$ cat src/rtl/io_map_pkg.sv
// Shared definitions for the I/O strobe sequencer: FSM states and requester IDs.
package io_map_pkg;

    typedef enum logic [2:0] {
        ST_IDLE   = 3'd0,
        ST_SETUP  = 3'd1,
        ST_STROBE = 3'd2,
        ST_HOLD   = 3'd3,
        ST_ACK    = 3'd4
    } state_e;

    localparam logic REQ_MAIN = 1'b0;
    localparam logic REQ_AUX  = 1'b1;

    function automatic int max2(input int a, input int b);
        return (a > b) ? a : b;
    endfunction

endpackage

$ cat src/rtl/io_latch_bank.sv
// Bank of preset-able output latches; one shared data bus, one enable per latch.
module io_latch_bank #(
    parameter int            NLATCH     = 4,
    parameter int            DW         = 8,
    parameter logic [DW-1:0] PRESET_VAL = {DW{1'b1}}
) (
    input  logic                   clk,
    input  logic                   reset,
    input  logic                   preset,
    input  logic [NLATCH-1:0]      ce,
    input  logic [DW-1:0]          d,
    output logic [NLATCH*DW-1:0]   q
);

    logic [NLATCH-1:0][DW-1:0] mem_q;

    // Preset beats a same-cycle write: the strobed data is discarded.
    always_ff @(posedge clk or posedge reset) begin
        if (reset) begin
            mem_q <= {NLATCH{PRESET_VAL}};
        end else if (preset) begin
            mem_q <= {NLATCH{PRESET_VAL}};
        end else begin
            for (int i = 0; i < NLATCH; i++) begin
                if (ce[i]) mem_q[i] <= d;
            end
        end
    end

    assign q = mem_q;

endmodule

$ cat src/rtl/io_strobe_sequencer.sv
// Two-requester round-robin arbiter and setup/strobe/hold sequencer driving
// a shared latch bank with a 4-phase req/ack handshake per requester.
module io_strobe_sequencer
    import io_map_pkg::*;
#(
    parameter int            NLATCH     = 4,
    parameter int            AW         = 2,
    parameter int            DW         = 8,
    parameter int            SETUP_CYC  = 2,
    parameter int            HOLD_CYC   = 1,
    parameter logic [DW-1:0] PRESET_VAL = {DW{1'b1}}
) (
    input  logic                 clk,
    input  logic                 reset,
    input  logic                 req0,
    input  logic                 req1,
    input  logic [AW-1:0]        addr0,
    input  logic [AW-1:0]        addr1,
    input  logic [DW-1:0]        data0,
    input  logic [DW-1:0]        data1,
    output logic                 ack0,
    output logic                 ack1,
    input  logic                 preset,
    output logic [NLATCH*DW-1:0] latch_q,
    output logic [NLATCH-1:0]    latch_ce,
    output logic                 busy
);

    localparam int CNT_MAX = max2(SETUP_CYC, HOLD_CYC);
    localparam int CW      = $clog2(CNT_MAX + 1);
    localparam logic [CW-1:0] SETUP_LD = CW'(SETUP_CYC - 1);
    localparam logic [CW-1:0] HOLD_LD  = CW'((HOLD_CYC == 0) ? 0 : HOLD_CYC - 1);
    localparam logic [AW:0]   NL       = (AW + 1)'(NLATCH);

    state_e          state_q, state_d;
    logic [CW-1:0]   cnt_q, cnt_d;
    logic            gnt_q, gnt_d;
    logic            last_q, last_d;
    logic [AW-1:0]   addr_q, addr_d;
    logic [DW-1:0]   data_q, data_d;
    logic            req_gnt;

    always_ff @(posedge clk or posedge reset) begin
        if (reset) begin
            state_q <= ST_IDLE;
            cnt_q   <= '0;
            gnt_q   <= REQ_MAIN;
            last_q  <= REQ_AUX;
            addr_q  <= '0;
            data_q  <= '0;
        end else begin
            state_q <= state_d;
            cnt_q   <= cnt_d;
            gnt_q   <= gnt_d;
            last_q  <= last_d;
            addr_q  <= addr_d;
            data_q  <= data_d;
        end
    end

    assign req_gnt = gnt_q ? req1 : req0;

    always_comb begin
        state_d = state_q;
        cnt_d   = cnt_q;
        gnt_d   = gnt_q;
        last_d  = last_q;
        addr_d  = addr_q;
        data_d  = data_q;
        case (state_q)
            ST_IDLE: begin
                if (req0 || req1) begin
                    // On a tie the requester not served last time wins.
                    gnt_d   = (req0 && req1) ? ~last_q : req1;
                    last_d  = gnt_d;
                    addr_d  = gnt_d ? addr1 : addr0;
                    data_d  = gnt_d ? data1 : data0;
                    cnt_d   = SETUP_LD;
                    state_d = ST_SETUP;
                end
            end
            ST_SETUP: begin
                if (cnt_q == '0) state_d = ST_STROBE;
                else             cnt_d   = cnt_q - 1'b1;
            end
            ST_STROBE: begin
                cnt_d   = HOLD_LD;
                state_d = (HOLD_CYC == 0) ? ST_ACK : ST_HOLD;
            end
            ST_HOLD: begin
                if (cnt_q == '0) state_d = ST_ACK;
                else             cnt_d   = cnt_q - 1'b1;
            end
            ST_ACK: begin
                if (!req_gnt) state_d = ST_IDLE;
            end
            default: state_d = ST_IDLE;
        endcase
    end

    // Out-of-range addresses still run the full sequence but strobe nothing.
    always_comb begin
        latch_ce = '0;
        if (state_q == ST_STROBE && {1'b0, addr_q} < NL)
            latch_ce = NLATCH'(1) << addr_q;
    end

    assign ack0 = (state_q == ST_ACK) && (gnt_q == REQ_MAIN);
    assign ack1 = (state_q == ST_ACK) && (gnt_q == REQ_AUX);
    assign busy = (state_q != ST_IDLE);

    io_latch_bank #(
        .NLATCH     (NLATCH),
        .DW         (DW),
        .PRESET_VAL (PRESET_VAL)
    ) u_bank (
        .clk    (clk),
        .reset  (reset),
        .preset (preset),
        .ce     (latch_ce),
        .d      (data_q),
        .q      (latch_q)
    );

endmodule

$ cat config.mk
export PLATFORM = ihp-sg13g2
export DESIGN_NAME = io_strobe_sequencer
export DESIGN_NICKNAME = d
export VERILOG_FILES = /design/src/rtl/io_map_pkg.sv /design/src/rtl/io_latch_bank.sv /design/src/rtl/io_strobe_sequencer.sv
export SDC_FILE = /design/constraint.sdc
export NUM_CORES = 1
export LEC_CHECK = 0
export ABC_AREA = 1
export ABC_CLOCK_PERIOD_IN_PS = 2300
export BUFFER_PORTS_ARGS = -buffer_cell sg13g2_buf_2
export CAP_MARGIN = 20
export CORE_ASPECT_RATIO = 0.75
export CORE_MARGIN = 18
export CORE_UTILIZATION = 40
export DETAILED_ROUTE_END_ITERATION = 8
export HOLD_SLACK_MARGIN = 0.08
export PLACE_DENSITY = 0.7
export SLEW_MARGIN = 20
export SYNTH_ARGS = -nofsm -noshare
export SYNTH_HDL_FRONTEND = slang
export SYNTH_HIERARCHICAL = 1
export SYNTH_SLANG_ARGS = --single-unit
$ cat constraint.sdc
create_clock -name clk -period 2.3 [get_ports clk]
set_input_delay 0.23 -clock clk [delete_from_list [all_inputs] [get_ports clk]]
set_output_delay 0.23 -clock clk [all_outputs]
set_load 0.005 [all_outputs]
# Word level (Yosys, flattened, before mapping)
# Cells that the tools add are included.
# Widths: inputs -> output; s select.
[totals] register_bits=49 inputBits=25 output_inout_bits=39
[op_classes] add_sub_neg=1 n_eq_ne=9 n_shift=1 muxes=18 n_bitwise=2 n_reduce_logical=16
[op_table] cell="$mux 8" n=5
[op_table] cell="$mux 32" n=1
[op_table] cell="$pmux 3 s5" n=1
[op_table] cell="$mux 3" n=4
[op_table] cell="$ne 2x2->1 const B" n=5
[op_table] cell="$reduce_bool 2->1" n=4
[op_table] cell="$eq 3x2->1 const B" n=2
[op_table] cell="$mux 2" n=3
[op_table] cell="$pmux 2 s3" n=1
[op_table] cell="$reduce_bool 3->1" n=2
[op_table] cell="$mux 4" n=1
[op_table] cell="$reduce_and 4->1" n=1
[op_table] cell="$shl 1x2->4 const A" n=1
[op_table] cell="$eq 3x1->1 const B" n=1
[op_table] cell="$eq 3x3->1 const B" n=1
[op_table] cell="$logic_and 1x1->1" n=3
[op_table] cell="$logic_not 3->1" n=1
[op_table] cell="$reduce_and 3->1" n=1
[op_table] cell="$logic_not 2->1" n=1
[op_table] cell="$mux 1" n=2
[op_table] cell="$not 1->1" n=2
[op_table] cell="$reduce_and 2->1" n=1
[op_table] cell="$reduce_or 2->1" n=1
[op_table] cell="$sub 2x1->2 const B" n=1
[op_table] cell="$logic_or 1x1->1" n=1

# Depth between registers and ports, before layout
# Gate-level depths: netlist of run 1.
[logic_depth] depth_word=4 ltp_mapped=8 mapped_depth_nobuf=8

# Cells and area by module
# Netlist of run 1, hierarchy kept.
[modules_own_cells] module="io_latch_bank" n_inst=1 cells_per_inst=178 area_per_inst_um2=2703.5 seq_area_each_um2=1567.6
[modules_own_cells] module="io_strobe_sequencer" n_inst=1 cells_per_inst=118 area_per_inst_um2=1707.4 seq_area_each_um2=832.8

# Worst setup path before layout of run 1
# No wires, ideal clock.
[synth_path] kind="reg-to-reg" startpoint="reg state_q[2]" endpoint="reg u_bank.mem_q (netlist bit u_bank/q[0])" arrival_time_ns=0.886 required_time_ns=2.181 setup_slack_ns=1.295 path_stages_with_launch=8 synth_period_minus_slack_ns=1.005 path_cell_list="dfrbpq_1 -> nor2_2 -> nand2_1 -> nor3_1 -> buf_8 -> nor2_2 -> nand2_1 -> nand2_1"
[synth_via] elab_chain_cells=3
[synth_rtl] element="from (decl)" line="io_strobe_sequencer.sv:35" text="state_e state_q, state_d;"
[synth_rtl] element="from (signal assigned)" line="io_strobe_sequencer.sv:52" text="state_q <= state_d;"
[synth_rtl] element="$eq 3x2->1" line="io_strobe_sequencer.sv:104" text="if (state_q == ST_STROBE && {1'b0, addr_q} < NL)"
[synth_rtl] element="$mux 4" line="io_strobe_sequencer.sv:104"
[synth_rtl] element="named net latch_ce[0]" line="io_strobe_sequencer.sv:25" text="output logic [NLATCH-1:0] latch_ce,"
[synth_rtl] element="$reduce_bool 2->1 (no line)"
[synth_rtl] element="to (signal assigned)" line="io_latch_bank.sv:20" text="mem_q <= {NLATCH{PRESET_VAL}};"
[synth_rtl] element="to (signal assigned)" line="io_latch_bank.sv:22" text="mem_q <= {NLATCH{PRESET_VAL}};"
[synth_rtl] element="to (decl)" line="io_latch_bank.sv:15" text="logic [NLATCH-1:0][DW-1:0] mem_q;"
# The timed path passes the listed nets, and every way through them passes these cells.
# A chain may end at the register's enable or synchronous reset.

# Worst setup path in the final report of run 1
[layout_path] startpoint="reg state_q[2]" endpoint="out latch_ce[0]"
[layout_via] elab_chain_cells=2
[layout_rtl] element="$eq 3x2->1" line="io_strobe_sequencer.sv:104"
[layout_rtl] element="$mux 4" line="io_strobe_sequencer.sv:104"
[layout_rtl] element="to (decl)" line="io_strobe_sequencer.sv:25"
# Every way passes these cells.

==> results of run 1 <==
critical path, delay by kind of cell, from the launching register on:
family / cells / cell delay, ps
flops: 1 / 230
buf+inv: 2 / 340
simple gates: 3 / 470
synth_stat cells (2+ instances only):
| cell type | instances | share of area [%] |
|---|---|---|
| nor4_1 | 2 | 0.49 |
| buf_1 | 2 | 0.33 |
| nand3_1 | 24 | 4.9 |
| nand2_1 | 104 | 17 |
| a21oi_1 | 2 | 0.41 |
| dfrbpq_1 | 49 | 54 |
| buf_2 | 2 | 0.41 |
| inv_1 | 45 | 5.6 |
| o21ai_1 | 14 | 2.9 |
| nand4_1 | 2 | 0.49 |
| nor3_1 | 5 | 1.0 |
| nor2_2 | 11 | 2.7 |
| nand2b_1 | 10 | 2.1 |
| nor2b_1 | 2 | 0.41 |
| nor2_1 | 12 | 2.0 |
| buf_8 | 4 | 2.1 |
flip-flops by register name, indices dropped and copies added, names as in the netlist:
name      flops
gnt_q         1
last_q        1
cnt_q         2
state_q       3
data_q        8
u_bank/q     32
addr_q        2
path summary, 6_finish.rpt:
check	start	to	slack [ps]	depth (start not counted)
min in group asynchronous	reset	data_q[7]$_DFFE_PP0P_	230	2
setup reg to reg	state_q[2]$_DFFE_PP0P_	u_bank/q[31]$_DFFE_PP1P_	950	7
hold reg to reg	u_bank/q[30]$_DFFE_PP1P_	u_bank/q[30]$_DFFE_PP1P_	290	2
hold / removal	addr1[0]	addr_q[0]$_DFFE_PP0P_	170	3
setup / recovery	state_q[2]$_DFFE_PP0P_	latch_ce[0]	780	5
max in group asynchronous	reset	u_bank/q[16]$_DFFE_PP1P_	1400	4
metrics by stage:
stage / cell area, µm² / worst slack [ps]
final: 5080 / 785
after global placement: 4910 / 1100
after floorplan: 4410 / 1290
after global routing: 5080 / 632
after CTS: 5080 / 800
after detailed placement: 4910 / 992
power breakdown:
part | switching [mW] | total [mW] | internal (mW)
Combinational | 0.304 | 0.499 | 0.194
Sequential | 0.0927 | 1.51 | 1.41
Clock | 0.191 | 0.344 | 0.153
Total | 0.588 | 2.35 | 1.76
per-layer routing:
| metal | up-vias | global-route usage, % | share of wire, % |
|---|---|---|---|
| Metal4 | 0 | 0 | 0.94 |
| Metal3 | 22 | 10.8 | 48 |
| Metal1 | 1113 | - | - |
| Metal5 | - | 0 | 0 |
| Metal2 | 931 | 14.4 | 51 |
logic make-up after synthesis:
logic type             Yosys count  synth area share, %
AO/OA/AOI/OAI                   17                 3.58
buffers and inverters           55                 9.79
flip-flops                      49                 54.4
multiplexers                     1                0.411
AND/OR/NAND/NOR                174                 31.8
layout make-up:
class	count	area, µm²	share of cell area [%]
Clock inverter	7	38.1	0.750
Multi-Input combinational cell	192	1580	31.1
Clock buffer	9	131	2.57
Inverter	45	245	4.82
Sequential cell	49	2400	47.2
Timing Repair Buffer	79	688	13.5
==> reports/summary.txt, run 1 <==
flip-flop and latch count after synthesis -> 49
residual DRC count -> 0
post-DR vias/cell -> 5.42
GR Overflow Total -> 0
average detailed-routed wire length per instance -> 22.8 µm
clock period minus worst slack -> 1520 ps
max-fanout violation count -> 0
CTS H-tree depth -> 3
pin slew with the least headroom to its limit -> 282 ps
Mapped Nets -> 321
antenna-violating nets left -> 0
number of distinct library cells after synthesis -> 22
CTS max path bufs -> 2
worst-case vdd ir drop -> 8.34 mV
area of the core -> 10500 µm²
# Post-CTS Setup Buffers -> 0
unrepaired setup endpoints after global routing -> no
diodes inserted -> 0
fmax -> 0.660 GHz
Synth-to-Final Area Change -> 15.2%
fraction of layout instances using a drive strength above 1 -> 22.3%
number of non-filler instances in the completed layout -> 381
violation count after the first detailed-routing iteration -> 114
final slew viol count -> 0
slowest stage cell, crit path -> dfrbpq_1
worst clock skew -> 5.36 ps
CP cell instances -> nor2_2 > nand2_1 > nor3_1 > buf_1 > buf_2
Detailed Place HPWL -> 6850 µm
remaining max-slew budget at the tightest pin -> 88.7%
total routed wire length on the Metal2 layer -> 4440 µm
top library cells by usage in the layout, fill and taps aside -> nand2_1 (104), buf_2 (63), inv_1 (52), dfrbpq_1 (49), nand3_1 (24)
CTS buffer count -> 9
Via Count -> 2066
clock tree sinks -> 49
die width -> 157 µm
initial antenna violation count -> 0
Hold WS -> 166 ps
routed length on Metal4 -> 82 µm
fill count -> 644
tap cell count -> 0
critical-path maximum fanout -> 8
final core utilization -> 48.3%
result of the run -> complete, no violations
overall die height -> 127 µm
data arrival time of the critical path -> 1290 ps
startpoint kind of the worst setup timing path -> flop
TritonCTS clock tree -> built
endpoint required time on the critical path -> 2070 ps
hold buffer count at cts -> 0
Final Hold Viols -> 0
worst hold-check path type -> primary input to flop
number of global-route vias before repair -> 2229
static leakage power -> 359 nW
maxcap violations -> 0
global-route wire length before repair -> 13800 µm
maximum number of pins on one net before global-route repair -> 9
worst stage delay on the critical path -> 230 ps
Synth warnings -> 4
Net count, final -> 401
Synth Instances -> 296
top flip-flop cell by instance count after synthesis -> dfrbpq_1
number of port buffers -> 63
kind of end point of the critical path -> output port
placed cell count -> 365
post-synthesis sequential area ratio -> 54.4%
count of TritonRoute iterations in the first routing pass -> 4
CTS-repair resized insts -> 0
post-layout power -> 2.35 mW
length of routed Metal3 wiring -> 4170 µm
root buffer selected by CTS -> buf_4
Clock Pin Slew Worst Setup and Hold Paths -> 50 ps
Power Density -> 462 nW/µm²
global placer's final weighted congestion -> 0.559
effective utilization at floorplan -> 41.9%
cell area after synthesis -> 4410 µm²
total wire length -> 8690 µm
average size of a mapped cell -> 14.9 µm²
global-route total usage across every layer -> 6.21%
area of the die -> 20000 µm²
critical path class -> flop to output port
number of top-level pins -> 64
insertion delay of the later-clocked pin in the worst-skew pair -> 240 ps
number of placement rows -> 23
setup violation total in the final timing report -> 0
setup_tns -> 0 ps
most common library cell in the layout ignoring fill and taps -> nand2_1
final clock period utilization by the worst path -> 65.9%
Power figures use the tool's default switching activity.
==> inputs of run 2 (changes only) <==
Settings changed: ABC_CLOCK_PERIOD_IN_PS 2300 to 1500.
Clock period 2.3 ns to 1.5 ns, I/O delays scaled along.
==> reports/summary.txt, run 2 (synthesis results as in run 1) <==
Final Hold Viols -> 0 (unchanged)
initial antenna violation count -> 0 (unchanged)
CP cell instances -> nor2_2 > nand2_1 > nor3_1 > buf_2 (was nor2_2 > nand2_1 > nor3_1 > buf_1 > buf_2)
Seq. cell area -> 2400 µm² (unchanged)
CTS max path bufs -> 2 (unchanged)
static leakage power -> 352 nW (was 359 nW)
FF-to-FF setup slack -> 230 ps (was 950 ps)
fin worst setup slack -> 127 ps (was 785 ps)
number of flip-flops under the largest register name -> 32 (unchanged)
switching power -> 0.905 mW (was 0.588 mW)
# Post-CTS Setup Buffers -> 0 (unchanged)
violation count after the first detailed-routing iteration -> 122 (was 114)
max-fanout violation count -> 0 (unchanged)
Via Count -> 2072 (was 2066)
maximum number of pins on one net before global-route repair -> 9 (unchanged)
number of top-level pins -> 64 (unchanged)
post-layout power -> 3.61 mW (was 2.35 mW)
clock tree sinks -> 49 (unchanged)
worst stage delay on the critical path -> 280 ps (was 230 ps)
Clock Pin Slew Worst Setup and Hold Paths -> 50 ps (about the same)
Power Density -> 703 nW/µm² (was 462 nW/µm²)
pin slew with the least headroom to its limit -> 296 ps (was 282 ps)
GR Overflow Total -> 0 (unchanged)
data arrival time of the critical path -> 1220 ps (was 1290 ps)
final core utilization -> 48.8% (was 48.3%)
antenna-violating nets left -> 0 (unchanged)
number of port buffers -> 63 (unchanged)
combinational share of power -> 21.4% (was 21.2%)
critical path class -> flop to output port (unchanged)
setup_tns -> 0 ps (unchanged)
die width -> 157 µm (unchanged)
fmax -> 0.728 GHz
post-DR vias/cell -> 5.40 (was 5.42)
total wire length -> 8900 µm (was 8690 µm)
placed cell count -> 366 (was 365)
pre-CTS WS -> 204 ps (was 992 ps)
slowest stage cell, crit path -> nor3_1 (was dfrbpq_1)
TritonCTS clock tree -> built (unchanged)
remaining max-slew budget at the tightest pin -> 88.2% (was 88.7%)
setup violation total in the final timing report -> 0 (unchanged)
fraction of layout instances using a drive strength above 1 -> 22.7% (was 22.3%)
residual DRC count -> 0 (unchanged)
Area after DPL -> 4920 µm² (was 4910 µm²)
fill count -> 664 (was 644)
tap cell count -> 0 (unchanged)
Internal Pwr Total -> 2.70 mW (was 1.76 mW)
number of global-route vias before repair -> 2223 (was 2229)
global-route wire length before repair -> 14100 µm (was 13800 µm)
area of the die -> 20000 µm² (unchanged)
diodes inserted -> 0 (unchanged)
number of placement rows -> 23 (unchanged)
sequential group share of total power -> 63.8% (was 64.1%)
Critical R2R Launch -> state_q[2]$_DFFE_PP0P_ (unchanged)
average detailed-routed wire length per instance -> 23.2 µm (was 22.8 µm)
length of routed Metal3 wiring -> 4310 µm (was 4170 µm)
maxcap violations -> 0 (unchanged)
critical-path maximum fanout -> 6 (was 8)
clock network fraction of design power -> 14.8% (was 14.7%)
hold wc startpoint -> data1[3] (was addr1[0])
Hold WS -> 101 ps (was 166 ps)
overall die height -> 127 µm (unchanged)
Detailed Place HPWL -> 7030 µm (was 6850 µm)
number of buffer and inverter stages on the critical path -> 1 (was 2)
total routed wire length on the Metal2 layer -> 4250 µm (was 4440 µm)
family with the most delay on the worst path -> simple AND/OR/NAND/NOR gates (unchanged)
beginning of the critical path -> state_q[2]$_DFFE_PP0P_ (unchanged)
Synth-to-Final Area Change -> 16.3% (was 15.2%)
final clock period utilization by the worst path -> 91.5%
insertion delay of the later-clocked pin in the worst-skew pair -> 240 ps (about the same)
Layout Cell Area excl Fill -> 5130 µm² (was 5080 µm²)
multi-input combinational cell area -> 1590 µm² (was 1580 µm²)
worst clock skew -> 6.63 ps (was 5.36 ps)
worst hold-check path type -> primary input to flop (unchanged)
clock period minus worst slack -> 1370 ps
CTS buffer count -> 9 (unchanged)
global-route total usage across every layer -> 6.39% (was 6.21%)
root buffer selected by CTS -> buf_4 (unchanged)
top library cells by usage in the layout, fill and taps aside -> nand2_1 (104), buf_2 (64), inv_1 (52), dfrbpq_1 (49), nand3_1 (24) (was nand2_1 (104), buf_2 (63), inv_1 (52), dfrbpq_1 (49), nand3_1 (24))
result of the run -> complete, no violations (unchanged)
unrepaired setup endpoints after global routing -> yes (was no)
area of the core -> 10500 µm² (unchanged)
kind of end point of the critical path -> output port (unchanged)
worst-case vdd ir drop -> 12.7 mV (was 8.34 mV)
number of non-filler instances in the completed layout -> 384 (was 381)
endpoint required time on the critical path -> 1350 ps (was 2070 ps)
final slew viol count -> 0 (unchanged)
startpoint kind of the worst setup timing path -> flop (unchanged)
CTS H-tree depth -> 3 (unchanged)
count of TritonRoute iterations in the first routing pass -> 4 (unchanged)
most common library cell in the layout ignoring fill and taps -> nand2_1 (unchanged)
routed length on Metal4 -> 324 µm (was 82 µm)
effective utilization at floorplan -> 41.9% (unchanged)
Net count, final -> 404 (was 401)
global placer's final weighted congestion -> 0.556 (was 0.559)
switching power share of the total -> 25.1% (was 25.0%)
## run 2: worst min-delay path: cells and delay by family
| kind | cells | cell delay (ps) |
|---|---|---|
| simple gates | 2 | 90 |
| buf+inv | 1 | 60 |
## run 2: power by group through the flow
stage	clock network (mW)	logic [mW]	registers (mW)
2_1_floorplan	0	0.545	2.28
3_3_place_gp	0	0.759	2.32
3_5_place_dp	0	0.769	2.33
4_1_cts	0.548	0.776	2.30
5_1_grt	0.604	0.876	2.33
6_report	0.532	0.773	2.30
## run 2: metal layers
| layer | part of all wire (%) | up-vias | GRT usage, % |
|---|---|---|---|
| Metal5 | 0.056 | - | 0 |
| Metal4 | 3.6 | 2 | 0 |
| Metal3 | 48 | 41 | 10.9 |
| Metal2 | 48 | 916 | 15.1 |
| Metal1 | - | 1113 | - |
## run 2: area by class of cell
class / count / share of cell area, %
flip-flops and latches: 49 / 46.8
multi-input cells: 192 / 30.9
repair buffers: 82 / 14.2
inverters: 45 / 4.78
clock buffers: 9 / 2.55
clock inverters: 7 / 0.743
## run 2: worst paths after layout
check	to	cells past startpoint
max	latch_ce[0]	4
min	data_q[3]$_DFFE_PP0P_	3
max reg2reg	u_bank/q[6]$_DFFE_PP1P_	6
min reg2reg	u_bank/q[22]$_DFFE_PP1P_	2
max in group asynchronous	u_bank/q[8]$_DFFE_PP1P_	3
min in group asynchronous	data_q[4]$_DFFE_PP0P_	2
## run 2: timing repair
item,CTS,global route
endpoints found under the setup margin,0,1
gates resized for setup,0,1
endpoints found under the hold margin,0,2
hold buffers,0,2
==> inputs of run 3 (changes only) <==
Settings changed: GPL_TIMING_DRIVEN set to 0.
==> reports/summary.txt, run 3 (synthesis results as in run 1) <==
count of TritonRoute iterations in the first routing pass -> 4 (unchanged)
top library cells by usage in the layout, fill and taps aside -> nand2_1 (104), buf_2 (65), inv_1 (52), dfrbpq_1 (49), nand3_1 (24) (was nand2_1 (104), buf_2 (64), inv_1 (52), dfrbpq_1 (49), nand3_1 (24))
number of port buffers -> 63 (unchanged)
clock period minus worst slack -> 1490 ps (was 1370 ps)
CTS H-tree depth -> 3 (unchanged)
area of the core -> 10500 µm² (unchanged)
dominant cell type by count on the critical path -> nand2_1
Area after DPL -> 5110 µm² (was 4920 µm²)
startpoint kind of the worst setup timing path -> flop (unchanged)
hold depth -> 3 (unchanged)
final clock period utilization by the worst path -> 99.1% (was 91.5%)
slowest stage cell, crit path -> nor3_1 (unchanged)
Clock Pin Slew Worst Setup and Hold Paths -> 50 ps (about the same)
total routed wire length on the Metal2 layer -> 4600 µm (was 4250 µm)
maximum number of pins on one net before global-route repair -> 9 (unchanged)
remaining max-slew budget at the tightest pin -> 89.3% (was 88.2%)
# Post-CTS Setup Buffers -> 0 (unchanged)
global-route wire length before repair -> 14600 µm (was 14100 µm)
fmax -> 0.673 GHz (was 0.728 GHz)
beginning of the critical path -> state_q[2]$_DFFE_PP0P_ (unchanged)
Via Count -> 2119 (was 2072)
kind of end point of the critical path -> flop (was output port)
average detailed-routed wire length per instance -> 23.7 µm (was 23.2 µm)
static leakage power -> 346 nW (was 352 nW)
Power Density -> 691 nW/µm² (was 703 nW/µm²)
pin slew with the least headroom to its limit -> 268 ps (was 296 ps)
Synth-to-Final Area Change -> 20.7% (was 16.3%)
end of the worst register-to-register path -> u_bank/q[8]$_DFFE_PP1P_ (was u_bank/q[6]$_DFFE_PP1P_)
maxcap violations -> 0 (unchanged)
total wire length -> 9350 µm (was 8900 µm)
length of routed Metal3 wiring -> 4660 µm (was 4310 µm)
fraction of layout instances using a drive strength above 1 -> 23.8% (was 22.7%)
worst-case vdd ir drop -> 9.71 mV (was 12.7 mV)
hold wc startpoint -> data1[4] (was data1[3])
insertion delay of the later-clocked pin in the worst-skew pair -> 230 ps (was 240 ps)
die width -> 157 µm (unchanged)
initial antenna violation count -> 0 (unchanged)
Hold WS -> 93.6 ps (was 101 ps)
effective utilization at floorplan -> 41.9% (unchanged)
critical path class -> flop to flop (was flop to output port)
area of the die -> 20000 µm² (unchanged)
tap cell count -> 0 (unchanged)
residual DRC count -> 0 (unchanged)
worst stage delay on the critical path -> 260 ps (was 280 ps)
number of global-route vias before repair -> 2296 (was 2223)
CTS max path bufs -> 2 (unchanged)
critical-path maximum fanout -> 8 (was 6)
global placer's final weighted congestion -> 0.565 (was 0.556)
Hold Crit Endpoint -> data_q[4]$_DFFE_PP0P_ (was data_q[3]$_DFFE_PP0P_)
most common library cell in the layout ignoring fill and taps -> nand2_1 (unchanged)
worst clock skew -> 6.09 ps (was 6.63 ps)
root buffer selected by CTS -> buf_4 (unchanged)
number of placement rows -> 23 (unchanged)
setup violation total in the final timing report -> 0 (unchanged)
result of the run -> complete, no violations (unchanged)
Final Hold Viols -> 0 (unchanged)
routed length on Metal4 -> 56 µm (was 324 µm)
FF-to-FF setup slack -> 10 ps (was 230 ps)
unrepaired setup endpoints after global routing -> yes (unchanged)
TritonCTS clock tree -> built (unchanged)
GR Overflow Total -> 0 (unchanged)
diodes inserted -> 0 (unchanged)
CP cell instances -> nor2_2 > nand2_1 > nor3_1 > buf_8 > buf_1 > nor2_2 > nand2_1 > nand2_1 (was nor2_2 > nand2_1 > nor3_1 > buf_2)
endpoint required time on the critical path -> 1620 ps (was 1350 ps)
number of flip-flops under the largest register name -> 32 (unchanged)
violation count after the first detailed-routing iteration -> 90 (was 122)
Detailed Place HPWL -> 7370 µm (was 7030 µm)
max-fanout violation count -> 0 (unchanged)
data arrival time of the critical path -> 1610 ps (was 1220 ps)
clock tree sinks -> 49 (unchanged)
final slew viol count -> 0 (unchanged)
Critical R2R Launch -> state_q[2]$_DFFE_PP0P_ (unchanged)
post-DR vias/cell -> 5.36 (was 5.40)
Net count, final -> 415 (was 404)
R2R cell count -> 8 (was 6)
number of top-level pins -> 64 (unchanged)
CTS buffer count -> 9 (unchanged)
global-route total usage across every layer -> 6.61% (was 6.39%)
worst hold-check path type -> primary input to flop (unchanged)
overall die height -> 127 µm (unchanged)
Layout Cell Area excl Fill -> 5320 µm² (was 5130 µm²)
antenna-violating nets left -> 0 (unchanged)
-- run 3: critical path, delay by kind of cell, from the launching register on --
family	cells	cell delay (ps)
buffers and inverters	2	320
flip-flops	1	230
AND/OR/NAND/NOR	6	820
-- run 3: area by class of cell --
cell class,count,area [µm²]
plain buffers,10,187
clock buffers,9,131
clock inverters,7,38.1
fillers,642,5190
inverters,45,245
multi-input cells,192,1590
flip-flops and latches,49,2400
repair buffers,83,735
-- run 3: power by group --
part | total [mW] | switching, mW | internal, mW
clock | 0.533 | 0.298 | 0.235
combinational | 0.846 | 0.495 | 0.350
sequential | 2.30 | 0.131 | 2.17
total | 3.68 | 0.924 | 2.75
-- run 3: what timing repair did --
action / in CTS / in global routing
endpoints found under the hold margin: 0 / 2
resized for setup: 0 / 1
hold buffers: 0 / 2
setup endpoints to repair: 0 / 32
-- run 3: per-layer routing --
layer	track usage, %	vias to the layer above	share of wire [%]
Metal3	11.8	21	50
Metal2	15.0	962	49
Metal1	-	1134	-
Metal5	0	-	0.31
Metal4	0	2	0.60
-- run 3: worst max path at each step --
stage | to | slack [ps] | cells past startpoint
final | u_bank/q[8]$_DFFE_PP1P_ | 10 | 8
after floorplan | u_bank/q[0]$_DFFE_PP1P_ | 490 | 7
after global routing | u_bank/q[10]$_DFFE_PP1P_ | -100 | 8
after CTS | u_bank/q[20]$_DFFE_PP1P_ | 40 | 8
after global placement | u_bank/q[1]$_DFFE_PP1P_ | 270 | 2
after detailed placement | u_bank/q[20]$_DFFE_PP1P_ | 60 | 8
-- run 3: metrics by stage --
stage | setup TNS [ps] | total power, mW | cells | utilization, % | setup slack, ps
after detailed placement | 0 | 3.16 | 377 | 48.6 | 55.7
after floorplan | 0 | 2.83 | 296 | - | 495
after global routing | -1860 | 3.87 | 395 | 50.6 | -103
after global placement | 0 | 3.10 | 359 | 47.4 | 271
final | 0 | 3.68 | 395 | 50.6 | 13.1
after CTS | 0 | 3.69 | 393 | 50.2 | 43.3
